### src/rtl/usb_utmi_pkg.sv
// Shared UTMI types and default 60 MHz line-state monitor timing.
package usb_utmi_pkg;

    typedef enum logic [1:0] {
        UTMI_LS_SE0 = 2'b00,
        UTMI_LS_DJ  = 2'b01,
        UTMI_LS_DK  = 2'b10,
        UTMI_LS_SE1 = 2'b11
    } utmi_line_state_t;

    typedef enum logic [1:0] {
        UTMI_OP_NORMAL         = 2'b00,
        UTMI_OP_NON_DRIVING    = 2'b01,
        UTMI_OP_DIS_STUFF_NRZI = 2'b10,
        UTMI_OP_RESERVED       = 2'b11
    } utmi_op_mode_t;

    typedef enum logic [1:0] {
        ST_ACTIVE  = 2'b00,
        ST_RESET   = 2'b01,
        ST_SUSPEND = 2'b10,
        ST_RESUME  = 2'b11
    } usb_ls_mon_state_t;

    // 60 MHz defaults: 2.5 us of SE0 for bus reset, 3 ms of idle J for suspend.
    localparam int unsigned USB_LS_FILT_CYC_DEF    = 2;
    localparam int unsigned USB_LS_RESET_CYC_60M   = 150;
    localparam int unsigned USB_LS_SUSPEND_CYC_60M = 180000;

endpackage

### src/rtl/usb_utmi_ls_filter.sv
// LineState debounce: the raw value must be seen FILT_CYC times in a row
// (after one input register) before it is forwarded to ls_filt.
module usb_utmi_ls_filter
    import usb_utmi_pkg::*;
#(
    parameter int unsigned FILT_CYC = USB_LS_FILT_CYC_DEF  // 1..15
) (
    input  logic       clk,
    input  logic       rst,
    input  logic [1:0] line_state,
    output logic [1:0] ls_filt
);

    localparam int unsigned STAB_W = 4;

    logic [1:0]        raw_q, raw_d;
    logic [STAB_W-1:0] stab_q, stab_d;
    logic [1:0]        ls_filt_q, ls_filt_d;

    // Count consecutive identical samples; forward the sample once stable.
    always_comb begin
        raw_d     = line_state;
        stab_d    = stab_q;
        ls_filt_d = ls_filt_q;
        if (line_state != raw_q) begin
            stab_d = STAB_W'(1);
        end else if (stab_q < STAB_W'(FILT_CYC)) begin
            stab_d = stab_q + STAB_W'(1);
        end
        if (stab_q >= STAB_W'(FILT_CYC)) begin
            ls_filt_d = raw_q;
        end
    end

    // Filter state registers.
    always_ff @(posedge clk or posedge rst) begin
        if (rst) begin
            raw_q     <= 2'(UTMI_LS_DJ);
            stab_q    <= '0;
            ls_filt_q <= 2'(UTMI_LS_DJ);
        end else begin
            raw_q     <= raw_d;
            stab_q    <= stab_d;
            ls_filt_q <= ls_filt_d;
        end
    end

    assign ls_filt = ls_filt_q;

endmodule

### src/rtl/usb_utmi_linestate_mon.sv
// UTMI line-state monitor: debounced LineState, bus reset / suspend / resume
// detection. Optional sticky SE1 error flag under macro USB_LS_SE1_ERR_EN.
module usb_utmi_linestate_mon
    import usb_utmi_pkg::*;
#(
    parameter int unsigned FILT_CYC    = USB_LS_FILT_CYC_DEF,
    parameter int unsigned RESET_CYC   = USB_LS_RESET_CYC_60M,
    parameter int unsigned SUSPEND_CYC = USB_LS_SUSPEND_CYC_60M,
    parameter int unsigned CNT_W       = $clog2(SUSPEND_CYC + 1)
) (
    input  logic       clk,
    input  logic       rst,
    input  logic [1:0] line_state,
    input  logic       tx_active,
    input  logic       rx_active,
    output logic [1:0] ls_filt,
    output logic [1:0] mon_state,
    output logic       bus_reset,
    output logic       bus_reset_start,
    output logic       suspend,
    output logic       resume
`ifdef USB_LS_SE1_ERR_EN
    ,
    output logic       se1_err
`endif
);

    localparam logic [CNT_W-1:0] CNT_MAX   = '1;
    localparam logic [CNT_W-1:0] RESET_THR = CNT_W'(RESET_CYC - 1);
    localparam logic [CNT_W-1:0] SUSP_THR  = CNT_W'(SUSPEND_CYC - 1);

    utmi_line_state_t  ls_f;
    utmi_line_state_t  ls_last_q, ls_last_d;
    logic [CNT_W-1:0]  cnt_q, cnt_d;
    usb_ls_mon_state_t state_q, state_d;
    logic              bus_reset_q, bus_reset_d;
    logic              bus_reset_start_q, bus_reset_start_d;
    logic              suspend_q, suspend_d;
    logic              resume_q, resume_d;
    logic              reset_hit, susp_hit;

    usb_utmi_ls_filter #(
        .FILT_CYC (FILT_CYC)
    ) u_filter (
        .clk        (clk),
        .rst        (rst),
        .line_state (line_state),
        .ls_filt    (ls_filt)
    );

    assign ls_f = utmi_line_state_t'(ls_filt);

    // Saturating event counter: cleared by line changes or our own transmit.
    always_comb begin
        ls_last_d = ls_f;
        cnt_d     = cnt_q;
        if ((ls_f != ls_last_q) || tx_active) begin
            cnt_d = '0;
        end else if ((ls_f == UTMI_LS_SE0) || ((ls_f == UTMI_LS_DJ) && !rx_active)) begin
            if (cnt_q != CNT_MAX) begin
                cnt_d = cnt_q + CNT_W'(1);
            end
        end
    end

    // Suspend also requires the bus to be quiet at the moment of detection.
    assign reset_hit = (ls_f == UTMI_LS_SE0) && (cnt_q == RESET_THR);
    assign susp_hit  = (ls_f == UTMI_LS_DJ) && (cnt_q == SUSP_THR) && !rx_active && !tx_active;

    // Next-state and registered-output logic; SE1 never moves the FSM.
    always_comb begin
        state_d = state_q;
        case (state_q)
            ST_ACTIVE: begin
                if (reset_hit) begin
                    state_d = ST_RESET;
                end else if (susp_hit) begin
                    state_d = ST_SUSPEND;
                end
            end
            ST_RESET: begin
                if ((ls_f == UTMI_LS_DJ) || (ls_f == UTMI_LS_DK)) begin
                    state_d = ST_ACTIVE;
                end
            end
            ST_SUSPEND: begin
                if (tx_active) begin
                    state_d = ST_ACTIVE;
                end else if (ls_f == UTMI_LS_DK) begin
                    state_d = ST_RESUME;
                end else if (reset_hit) begin
                    state_d = ST_RESET;
                end
            end
            ST_RESUME: begin
                if ((ls_f == UTMI_LS_SE0) || (ls_f == UTMI_LS_DJ)) begin
                    state_d = ST_ACTIVE;
                end
            end
            default: state_d = ST_ACTIVE;
        endcase

        bus_reset_d       = (state_d == ST_RESET);
        bus_reset_start_d = (state_d == ST_RESET) && (state_q != ST_RESET);
        suspend_d         = (state_d == ST_SUSPEND);
        resume_d          = (state_q == ST_SUSPEND) && (state_d == ST_RESUME);
    end

    // Monitor state registers.
    always_ff @(posedge clk or posedge rst) begin
        if (rst) begin
            ls_last_q         <= UTMI_LS_DJ;
            cnt_q             <= '0;
            state_q           <= ST_ACTIVE;
            bus_reset_q       <= 1'b0;
            bus_reset_start_q <= 1'b0;
            suspend_q         <= 1'b0;
            resume_q          <= 1'b0;
        end else begin
            ls_last_q         <= ls_last_d;
            cnt_q             <= cnt_d;
            state_q           <= state_d;
            bus_reset_q       <= bus_reset_d;
            bus_reset_start_q <= bus_reset_start_d;
            suspend_q         <= suspend_d;
            resume_q          <= resume_d;
        end
    end

    assign mon_state       = 2'(state_q);
    assign bus_reset       = bus_reset_q;
    assign bus_reset_start = bus_reset_start_q;
    assign suspend         = suspend_q;
    assign resume          = resume_q;

`ifdef USB_LS_SE1_ERR_EN
    logic se1_err_q, se1_err_d;

    // Sticky SE1 flag, cleared on bus reset entry.
    always_comb begin
        se1_err_d = se1_err_q || (ls_f == UTMI_LS_SE1);
        if ((state_d == ST_RESET) && (state_q != ST_RESET)) begin
            se1_err_d = 1'b0;
        end
    end

    // SE1 flag register.
    always_ff @(posedge clk or posedge rst) begin
        if (rst) begin
            se1_err_q <= 1'b0;
        end else begin
            se1_err_q <= se1_err_d;
        end
    end

    assign se1_err = se1_err_q;
`endif

endmodule
### config.mk
export PLATFORM = asap7
export DESIGN_NAME = usb_utmi_linestate_mon
export DESIGN_NICKNAME = d
export VERILOG_FILES = /design/src/rtl/usb_utmi_pkg.sv /design/src/rtl/usb_utmi_ls_filter.sv /design/src/rtl/usb_utmi_linestate_mon.sv
export SDC_FILE = /design/constraint.sdc
export NUM_CORES = 1
export LEC_CHECK = 0
export BUFFER_PORTS_ARGS = -buffer_cell BUFx3_ASAP7_75t_R
export CORE_UTILIZATION = 45
export CORNER = BC
export CTS_CLUSTER_DIAMETER = 20
export DETAILED_ROUTE_END_ITERATION = 8
export PLACE_DENSITY = 0.61
export SLEW_MARGIN = 20
export SYNTH_ARGS = -nofsm -noshare
export SYNTH_HDL_FRONTEND = slang
export SYNTH_SLANG_ARGS = --single-unit
### constraint.sdc
# times in ps, capacitances in fF
create_clock -name clk -period 605 [get_ports clk]
set_clock_uncertainty 10 [all_clocks]
set_input_delay 181.5 -clock clk [delete_from_list [all_inputs] [get_ports clk]]
set_output_delay 181.5 -clock clk [all_outputs]
set_load 2 [all_outputs]
## Word-level counts from Yosys, hierarchy flattened

Index checks and enable logic that the tools add are counted.

- Logic and storage cells: 60
- Register bits: 34
- Output and inout bits: 8

- Multiplexer cells: 13
- Order comparisons: 2
- Reductions and logical operators: 19
- Equality and inequality tests: 14
- $add $sub $neg: 2

Operator list:

| cell | number |
|---|---|
| 18-bit two-way mux | 3 |
| 18-bit by 1-bit adder with 18-bit output (second input constant) | 1 |
| 18-bit == test (second input constant) | 1 |
| 18-bit by 8-bit == test with 1-bit output (second input constant) | 1 |
| 18-bit inequality test (second input constant) | 1 |
| 2-bit two-way mux | 7 |
| 2-bit == test (second input constant) | 5 |
| 4-bit two-way mux | 2 |
| 2-bit one-hot mux with 4 select lines | 1 |
| 1-bit logical AND | 7 |
| 2-bit by 1-bit == test with 1-bit output (second input constant) | 3 |
| 2-bit nonzero test | 3 |
| 4-bit by 1-bit adder with 4-bit output (second input constant) | 1 |
| 4-bit by 2-bit greater-or-equal comparator with 1-bit output (second input constant) | 1 |
| 2-bit logical NOT | 2 |
| 1-bit logical OR | 4 |
| 4-bit by 2-bit less-than comparator with 1-bit output (second input constant) | 1 |
| 2-bit inequality test | 2 |
| 1-bit logical NOT | 2 |
| 2-bit by 1-bit inequality test with 1-bit output (second input constant) | 1 |
| 2-bit AND reduction | 1 |

## Depth between registers and ports, before layout

Gate-level depths: netlist of run 1.

- Depth after elaboration: 9
- Gate-level depth with buffers: 7
- Depth with buffers taken out: 5

## Modules after synthesis

From an unflattened synthesis of run 1, not the netlist that was laid out.

- Cells, all modules: 178
- Area total of the unflattened synthesis: 27.075 um^2

Modules (own cells, without submodules):

| module | seq. area each (um^2) | instances | cells an instance | area each (um^2) |
|---|---|---|---|---|
| usb_utmi_linestate_mon | 9.856 | 1 | 152 | 22.103 |
| usb_utmi_ls_filter | 3.033 | 1 | 26 | 4.972 |

## Worst setup path after synthesis of run 1

OpenSTA, ideal clock, no wires.

- Path type: input port to flip-flop
- From: input rx_active
- To: register cnt_q[11]
- Buffers on the path: 1
- Setup slack: 285.8 ps
- Data arrival time: 294.6 ps
- Cell stages on the path: 5
- Required time: 580.4 ps
- Setup time: 14.6 ps
- Cells stage by stage: AO21x1 > OR5x1 > BUFx6f > XOR2x2 > AND2x2

- Word-level cells in the longest chain between the ends: 5

Ends and longest elaborated chain:

| what | line | RTL |
|---|---|---|
| from (decl) | usb_utmi_linestate_mon.sv:15 | `input logic rx_active,` |
| 1-bit logical NOT | usb_utmi_linestate_mon.sv:59 | `end else if ((ls_f == UTMI_LS_SE0) \|\| ((ls_f == UTMI_LS_DJ) && !rx_active)) begin` |
| 1-bit logical AND | usb_utmi_linestate_mon.sv:59 |  |
| 1-bit logical OR | usb_utmi_linestate_mon.sv:59 |  |
| 2-bit nonzero test (no line) | -- |  |
| 2-bit AND reduction (no line) | -- |  |
| to (signal assigned) | usb_utmi_linestate_mon.sv:121 | `cnt_q <= cnt_d;` |
| to (decl) | usb_utmi_linestate_mon.sv:34 | `logic [CNT_W-1:0] cnt_q, cnt_d;` |

No other way between the ends.
A chain may end at the register's enable or synchronous reset.

## Worst setup path in the final report of run 1

- From: register u_filter.ls_filt_q[1], in the netlist u_filter.ls_filt[1]
- To: output ls_filt[1]

RTL lines:

| what | line | RTL |
|---|---|---|
| from (decl) | usb_utmi_ls_filter.sv:18 | `logic [1:0] ls_filt_q, ls_filt_d;` |
| from (signal assigned) | usb_utmi_ls_filter.sv:40 | `ls_filt_q <= 2'(UTMI_LS_DJ);` |
| from (signal assigned) | usb_utmi_ls_filter.sv:44 | `ls_filt_q <= ls_filt_d;` |
| to (decl) | usb_utmi_linestate_mon.sv:16 | `output logic [1:0] ls_filt,` |

No word-level cell between the ends.

==> results of run 1 <==
-- how the worst max path moves through the flow --
stage	from	slack, ps	end	depth (start not counted)
final	u_filter.ls_filt[1]	266	ls_filt[1]	2
after CTS	u_filter.ls_filt[1]	264	ls_filt[1]	2
after global placement	rx_active	254	cnt_q[11]	5
after global routing	u_filter.ls_filt[1]	259	ls_filt[1]	2
after detailed placement	rx_active	252	cnt_q[11]	5
after floorplan	rx_active	286	cnt_q[11]	5
-- where the power goes --
| group | switching, mW | internal (mW) |
|---|---|---|
| logic | 0.0303 | 0.0272 |
| clock network | 0.0314 | 0.0144 |
| registers | 0.00777 | 0.0645 |
-- final cells by class --
type                            count  share of cell area, %
Clock inverter                      3                  0.817
Sequential cell                    34                   42.5
Tie cell                           34                   4.90
Inverter                           17                   2.50
Tap cell                           54                   5.19
Multi-Input combinational cell    109                   39.2
Clock buffer                        5                   1.20
Timing Repair Buffer               13                   3.75
-- state kept, by name, indices dropped and copies added (netlist names) --
register          count
mon_state             2
bus_reset             1
u_filter.ls_filt      2
u_filter.stab_q       4
suspend               1
cnt_q                18
ls_last_q             2
resume                1
u_filter.raw_q        2
bus_reset_start       1
-- logic make-up after synthesis --
family / Yosys count
AND/OR/NAND/NOR: 73
other: 1
buffers and inverters: 21
flip-flops: 34
AO/OA/AOI/OAI: 24
XOR/XNOR: 12
-- synthesized netlist by cell type (all sizes together) --
cell	count	share of area, %
AND2	12	4.0
AND3	9	3.1
AND4	2	0.79
AND5	5	2.2
AO21	3	1.0
AOI21	3	1.3
BUF	4	1.5
DFFASRHQN	34	50
INV	17	2.9
NAND2	7	2.4
NAND3	1	0.62
NOR2	8	2.7
NOR3	2	1.2
OA21	6	2.4
OA211	2	0.90
OA31	2	1.7
OAI21	8	3.6
OR2	5	1.7
OR3	10	3.5
OR4	5	2.0
OR5	7	3.1
TIEHI	1	0.17
XNOR2	6	3.7
XOR2	6	3.7
-- through the flow --
step | utilization (%) | total power [mW]
floorplan | - | 0.121
global placement | 53.9 | 0.131
detailed placement | 53.9 | 0.132
CTS | 55.1 | 0.177
global route | 55.1 | 0.183
finish | 55.1 | 0.176
-- critical path, stage by stage, from the launching register on --
cell	delay, ps
DFFASRHQNx1	59
INVx1	29
BUFx3	20
-- metal layers --
metal / vias up / GRT usage (%) / part of all wire [%]
M1: 636 / - / -
M2: 919 / 13.1 / 40
M3: 63 / 12.4 / 52
M4: 11 / 2.10 / 5.9
M5: 0 / 2.00 / 2.7
M6: 0 / 0 / 0
M7: - / 0 / 0
==> summary.md, run 1 <==
| Metric | Value |
|---|---|
| Outcome | complete, no violations |
| Largest net degree at the start of global routing | 35 |
| Core area | 55.1 um^2 |
| I/O pin count | 14 |
| Unrepaired setup endpoints after global routing | no |
| Initial DRC Count | 7 |
| Tmin final | 339 ps |
| M4 WL post-DR | 24 um |
| CP Max Fanout | 7 |
| Fin. Hold Viols | 0 |
| Layout area overhead | 16.9% |
| Req. time, crit path | 414 ps |
| Crit share post-route | 56.1% |
| Worst Reg-to-Reg Cells | 5 |
| Worst hold path cell count | 1 |
| Total global-route track usage | 6.05% |
| Cell Pwr Density | 5790 mW/mm^2 |
| Drt first pass iters | 3 |
| Proportion of layout cells with a drive suffix above 1 | 30.7% |
| Number of buffers inserted by port buffering | 13 |
| TritonCTS buffer count | 5 |
| Seq/Total Area, Yosys | 49.7% |
| Placed cells | 261 |
| Synthesized area | 26.0 um^2 |
| Number of diodes | 0 |
| Die Wd | 9.59 um |
| Design area | 30.3 um^2 |
| CP Class | reg -> out |
| Setup TNS Final | 0 ps |
| Most frequent cells in the layout | DFFASRHQNx1, TIEHIx1, INVx1 |
| Worst slack, placed | 252 ps |
| Adder-cell share of the synthesized area | 0% |
| Register Area | 12.9 um^2 |
| Routed length on M2 | 162 um |
| Cts hold-fix bufs | 0 |
| Drt total wl | 410 um |
| H-tree levels | 2 |
| CP endpoint kind | output pin |
| Max Cap Viol | 0 |
| Post-synthesis xor/xnor area fraction | 7.42% |
| Global route overflow | 0 |
| Hold path endpoint | u_filter.stab_q[2] |
| WL M3 | 212 um |
| Clock slew at reported path FFs | 26 ps |
| Netlist cell types | 29 |
| Synth Register Bits | 34 |
| Leakage power | 13.6 nW |
| Hold Path Class | reg -> reg |
| # setup viols final | 0 |
| Die area | 92.0 um^2 |
| Starting density of the core | 47.1% |
| Yosys warnings | 1 |
| Hpwl dp | 316 um |
| Max Slew Vio Count | 0 |
| DP Area | 29.7 um^2 |
| RePlAce Congestion | 0.513 |
| R2r endpoint | cnt_q[11] |
| Via count | 1629 |
| Cell count after synthesis | 165 |
| F_max | 2950 MHz |
| CTS Buffer Depth | 2 |
| Reg-to-Reg Start | cnt_q[4] |
| Clock sink total | 34 |
| R2R Setup Slk | 350 ps |
| Clock Latency Late Sink | 39 ps |
| Vias/cell | 6.06 |
| Post-CTS Resized | 0 |
| Non-filler cells, final | 269 |
| Worst setup SP type | register |
| Relative slew slack | 35.0% |
| First-pass GRT wire length | 696 um |
| Post-route ant nets | 0 |
| Post-CTS setup buffers | 0 |
| Post-route DRC | 0 |
| Final nets | 220 |
| Complex-gate fraction of the synthesized area | 10.9% |
| Area of the multi-input gates | 11.9 um^2 |
| Largest family of logic cells by synthesized area | simple AND/OR/NAND/NOR gates |
| Worst ir drop on vdd | 1020 uV |
| Avg WL per Cell | 1.52 um |
| Vias in the first global route | 1530 |
| CTS tree | done |
| Rows | 27 |
| Clock root buffer | BUFx2 |
| Syn Area/Cell | 0.157 um^2 |
| Die span in y | 9.59 um |
| WHS | 33.8 ps |
| Post-synthesis simple-gate area fraction | 27.5% |
| Worst Tran Pin Value | 208 ps |
| Min-delay src | u_filter.stab_q[2] |
| Filler cells | 295 |
| Worst setup margin | 266 ps |
| Worst EP arrival | 148 ps |
Note: power is estimated with default switching activity, not from simulation.
==> run 2, diff against run 1 <==
clock period = 340 ps   (was 605 ps; I/O delays follow)
==> summary.md, run 2 (synthesized netlist as in run 1, its figures left out) <==
| Metric | Value |
|---|---|
| Starting density of the core | 47.1% |
| Worst EP arrival | 147 ps |
| Max FFs per register | 18 |
| Filler cells | 304 |
| WHS | 33.5 ps |
| Worst setup margin | 81.1 ps |
| Post-route DRC | 0 |
| Layout area overhead | 18.3% |
| Largest reg by FF count | cnt_q |
| Cts hold-fix bufs | 0 |
| CTS tree | done |
| Number of diodes | 0 |
| Final nets | 221 |
| Crit share post-route | 76.2% |
| Via count | 1654 |
| Drt total wl | 407 um |
| Worst slack, placed | 66.5 ps |
| Vias in the first global route | 1460 |
| Max Cap Viol | 0 |
| Outcome | complete, no violations |
| Hpwl dp | 314 um |
| Max Slew Vio Count | 0 |
| M3 global-route usage | 11.0% |
| # setup viols final | 0 |
| Die span in y | 9.59 um |
| Setup TNS Final | 0 ps |
| CP endpoint kind | output pin |
| CP Max Fanout | 7 |
| Worst ir drop on vdd | 2290 uV |
| Global route hottest layer | M2 |
| Die area | 92.0 um^2 |
| R2R Setup Slk | 85 ps |
| Core area | 55.1 um^2 |
| Unrepaired setup endpoints after global routing | no |
| Avg WL per Cell | 1.51 um |
| DP Area | 29.8 um^2 |
| Initial DRC Count | 4 |
| Drt first pass iters | 3 |
| Hold Path Class | reg -> reg |
| TritonCTS buffer count | 5 |
| Global route overflow | 0 |
| Post-route ant nets | 0 |
| Tmin final | 259 ps |
| Top flop regs | cnt_q (18), u_filter.stab_q (4) |
| Most frequent cells in the layout | DFFASRHQNx1, TIEHIx1, INVx1 |
| Clock slew at reported path FFs | 23 ps |
| Leakage power | 14.0 nW |
| Vias/cell | 6.13 |
| Die Wd | 9.59 um |
| Clock sink total | 34 |
| Relative slew slack | 61.4% |
| Clock Latency Late Sink | 37 ps |
| Worst Tran Pin Value | 124 ps |
| Fin. Hold Viols | 0 |
| Total global-route track usage | 5.83% |
| RePlAce Congestion | 0.514 |
| F_max | 3860 MHz |
| Design area | 30.7 um^2 |
| Clock root buffer | BUFx2 |
| Worst setup SP type | register |
| Post-CTS setup buffers | 0 |
| I/O pin count | 14 |
| H-tree levels | 2 |
| Cell Pwr Density | 11100 mW/mm^2 |
| Pwr Total | 339 uW |
| Post-CTS Resized | 0 |
| Number of buffers inserted by port buffering | 13 |
| CTS Buffer Depth | 2 |
| Rows | 27 |
| M2 usage | 13.4% |
| CP Class | reg -> out |
| GRT M4 Usage | 2.37% |
| Req. time, crit path | 228 ps |
| Largest net degree at the start of global routing | 20 |
| Proportion of layout cells with a drive suffix above 1 | 31.0% |
| First-pass GRT wire length | 664 um |
-- run 2: cell types whose count changed in the layout (fill, tap and decap cells not counted) --
cell   before  now
INVx5       1    0
INVx3       2    0
BUFx3      13   14
BUFx8       0    3
-- run 2: through the flow --
step | util (%) | std cells
finish | 55.7 | 270
global route | 55.7 | 270
CTS | 55.7 | 270
detailed placement | 54.1 | 262
global placement | 54.1 | 262
floorplan | - | 198
-- run 2: worst paths after layout --
path,startpoint,end,cells past startpoint
worst max register to register,cnt_q[4],cnt_q[11],5
worst min register to register,u_filter.stab_q[3],u_filter.stab_q[3],1
worst min-delay path,u_filter.stab_q[3],u_filter.stab_q[3],1
min in group asynchronous,rst,mon_state[0],2
max in group asynchronous,rst,cnt_q[15],3
worst max-delay path,u_filter.ls_filt[1],ls_filt[1],2
-- run 2: layer usage --
layer	part of all wire [%]	wire length [um]
M2	41	165
M6	0	0
M3	50	202
M7	0	0
M4	6.9	28
M5	2.5	10
-- run 2: critical path, stage by stage (launching register included) --
cell and delay (ps):
DFFASRHQNx1 58, INVx1 31, BUFx3 21
-- run 2: report_power, final --
part | internal, mW | leakage, nW | switching (mW)
clock network | 0.0593 | 0.674 | 0.0488
logic | 0.0486 | 9.76 | 0.0540
registers | 0.115 | 3.56 | 0.0141
-- run 2: final cells by class --
class	count	area (um^2)	share of cell area (%)
clock buffer	8	0.889	2.90
inverter	17	0.758	2.47
multi-input combinational	109	11.9	38.7
sequential	34	12.9	42.0
tap	54	1.57	5.13
tie	34	1.49	4.84
timing repair buffer	14	1.22	3.99
==> run 3, diff against run 2 <==
ABC_AREA = 1   (was not set)
clock period = 250 ps   (was 340 ps; I/O delays follow)
==> summary.md, run 3 <==
| Metric | Value |
|---|---|
| Worst Tran Pin Value | 98.1 ps |
| Core area | 71.4 um^2 |
| Die area | 112 um^2 |
| Max Slew Vio Count | 0 |
| Via count | 2128 |
| CP Max Fanout | 10 |
| Proportion of layout cells with a drive suffix above 1 | 19.2% |
| TritonCTS buffer count | 5 |
| Post-route DRC | 0 |
| Sequential share of power | 32.7% |
| Rows | 31 |
| Final Core Density | 54.1% |
| Post-synthesis xor/xnor area fraction | 2.90% |
| Crit path to | cnt_q[12] |
| CP Class | reg -> reg |
| Vias/cell | 5.75 |
| Logic pwr share | 43.2% |
| Number of diodes | 0 |
| Complex-gate fraction of the synthesized area | 14.3% |
| Synth top cells by count | NOR2x1, INVx1, NAND2x1 |
| Top cell type's share of synthesized area | 38.8% |
| Max FFs per register | 18 |
| Hold Path Class | in -> reg |
| Worst EP arrival | 250 ps |
| Async SR Flop Fraction | 100% |
| CP endpoint kind | register |
| Top flop regs | cnt_q (18), u_filter.stab_q (4) |
| H-tree levels | 2 |
| Leakage power | 18.4 nW |
| F_max | 4270 MHz |
| Routed length on M2 | 231 um |
| I/O pin count | 14 |
| Post-synthesis simple-gate area fraction | 37.0% |
| Largest family of logic cells by synthesized area | simple AND/OR/NAND/NOR gates |
| Number of buffers inserted by port buffering | 13 |
| Relative slew slack | 69.3% |
| WL M3 | 287 um |
| Int Pwr | 248 uW |
| Worst Reg-to-Reg Cells | 8 |
| Tmin final | 234 ps |
| CTS Buffer Depth | 2 |
| Top sig layer | M5 |
| R2R Setup Slk | 16 ps |
| Avg WL per Cell | 1.53 um |
| Reg-to-Reg Start | cnt_q[13] |
| Yosys warnings | 1 |
| Max Cap Viol | 0 |
| Hpwl dp | 460 um |
| CTS tree | done |
| Seq/Total Area, Yosys | 38.8% |
| Cts hold-fix bufs | 0 |
| First-pass GRT wire length | 922 um |
| Crit share post-route | 93.7% |
| Total global-route track usage | 6.63% |
| Post-route ant nets | 0 |
| Top post-synthesis cells by area | DFFASRHQNx1, NOR2x1, NAND2x1, OAI21x1, NAND3x1 |
| M4 WL post-DR | 38 um |
| Netlist cell types | 25 |
| Initial DRC Count | 26 |
| Starting density of the core | 46.5% |
| Largest reg by FF count | cnt_q |
| Die Wd | 10.6 um |
| Largest net degree at the start of global routing | 17 |
| R2r endpoint | cnt_q[12] |
| Synthesized area | 33.2 um^2 |
| Layout area overhead | 16.5% |
| Fin. Hold Viols | 0 |
| Top FF cell, synth | DFFASRHQNx1 |
| Clock power frac | 24.1% |
| Worst ir drop on vdd | 3700 uV |
| Synth area leader | DFFASRHQNx1 |
| Sw power | 227 uW |
| Req. time, crit path | 266 ps |
| Synth Register Bits | 34 |
| Syn Area/Cell | 0.133 um^2 |
| # setup viols final | 0 |
| Global route overflow | 0 |
| Post-CTS setup buffers | 0 |
| Most frequent cells in the layout | NOR2x1, NAND2x1, INVx1 |
| Clock slew at reported path FFs | 27 ps |
| Worst setup SP type | register |
| Net Sw Frac | 47.7% |
| Cell Pwr Density | 12300 mW/mm^2 |
| Adder-cell share of the synthesized area | 0% |
| Clock Latency Late Sink | 40 ps |
| Die span in y | 10.6 um |
| Critical Path Start | cnt_q[13] |
| Cell count after synthesis | 250 |
| Outcome | complete, no violations |
| Setup TNS Final | 0 ps |
| Clock root buffer | BUFx2 |
| RePlAce Congestion | 0.557 |
| Post-CTS Resized | 0 |
| Clock sink total | 34 |
| Drt total wl | 567 um |
| Unrepaired setup endpoints after global routing | no |
| Commonest non-fill, non-tap cell in the layout | NOR2x1 |
| Drt first pass iters | 3 |
| Vias in the first global route | 2013 |
| Top-count cell post-synth | NOR2x1 |
| Filler cells | 411 |
| Final nets | 313 |
==> run 3: cell count changes in the layout (fill, tap and decap cells not counted), moves of 9 or more <==
cell	change
AOI21x1	+9
NAND2x1	+30
NOR2x1	+33
NAND3x1	+11
INVx1	+21
OAI21x1	+12
==> run 3: power groups by stage <==
stage	Sequential [mW]	Combinational [mW]	Clock [mW]
floorplan	0.163	0.163	0
global placement	0.159	0.205	0
detailed placement	0.160	0.206	0
CTS	0.155	0.206	0.118
global route	0.156	0.214	0.123
finish	0.155	0.205	0.114
==> run 3: worst min path at each step <==
stage / start / slack (ps) / cells past startpoint / endpoint
finish: line_state[0] / 22 / 1 / u_filter.raw_q[0]
global route: line_state[0] / 19 / 1 / u_filter.raw_q[0]
CTS: line_state[0] / 20 / 1 / u_filter.raw_q[0]
detailed placement: u_filter.stab_q[2] / 30 / 1 / u_filter.stab_q[2]
global placement: u_filter.stab_q[2] / 30 / 1 / u_filter.stab_q[2]
floorplan: u_filter.stab_q[2] / 28 / 1 / u_filter.stab_q[2]
==> run 3: cell type report <==
cell class / count / area (um^2) / area share (%)
repair buffers: 23 / 2.13 / 5.51
tie cells: 34 / 1.49 / 3.85
well taps: 62 / 1.81 / 4.68
clock buffers: 5 / 0.365 / 0.943
flip-flops and latches: 34 / 12.9 / 33.3
inverters: 39 / 1.74 / 4.49
multi-input cells: 170 / 18.0 / 46.5
clock inverters: 3 / 0.248 / 0.641
==> run 3: worst max-delay path, stage by stage, from the launching register on <==
cell and delay, ps:
DFFASRHQNx1 58, NOR2x1 20, NAND2x1 19, NOR2x1 14, NAND2x1 18, OAI21x1 35
NAND2x2 26, NAND2x1 10, NAND2x1 8
==> run 3: layer usage <==
layer | vias up | track usage [%]
M1 | 856 | -
M2 | 1174 | 14.7
M3 | 86 | 13.8
M4 | 12 | 2.00
M5 | 0 | 1.62
M6 | 0 | 0
M7 | - | 0
==> run 3: cell families after synthesis <==
| logic type | Yosys count |
|---|---|
| DFF | 34 |
| xor gates and xnor gates | 6 |
| and+or+nand+nor | 121 |
| buffers and inverters | 45 |
| AOI/OAI and AO/OA | 43 |
| other | 1 |
==> run 3: through the flow <==
step / power (mW) / cell area [um^2] / instances / worst slack [ps] / hold slack [ps]
after global routing: 0.494 / 38.7 / 370 / 6.69 / 18.7
after global placement: 0.365 / 38.0 / 362 / 25.5 / 29.5
after floorplan: 0.325 / 34.6 / 283 / 27.4 / 28.4
after detailed placement: 0.366 / 38.0 / 362 / 22.6 / 29.6
after CTS: 0.480 / 38.7 / 370 / 17.5 / 20.4
final: 0.475 / 38.7 / 370 / 15.8 / 21.7
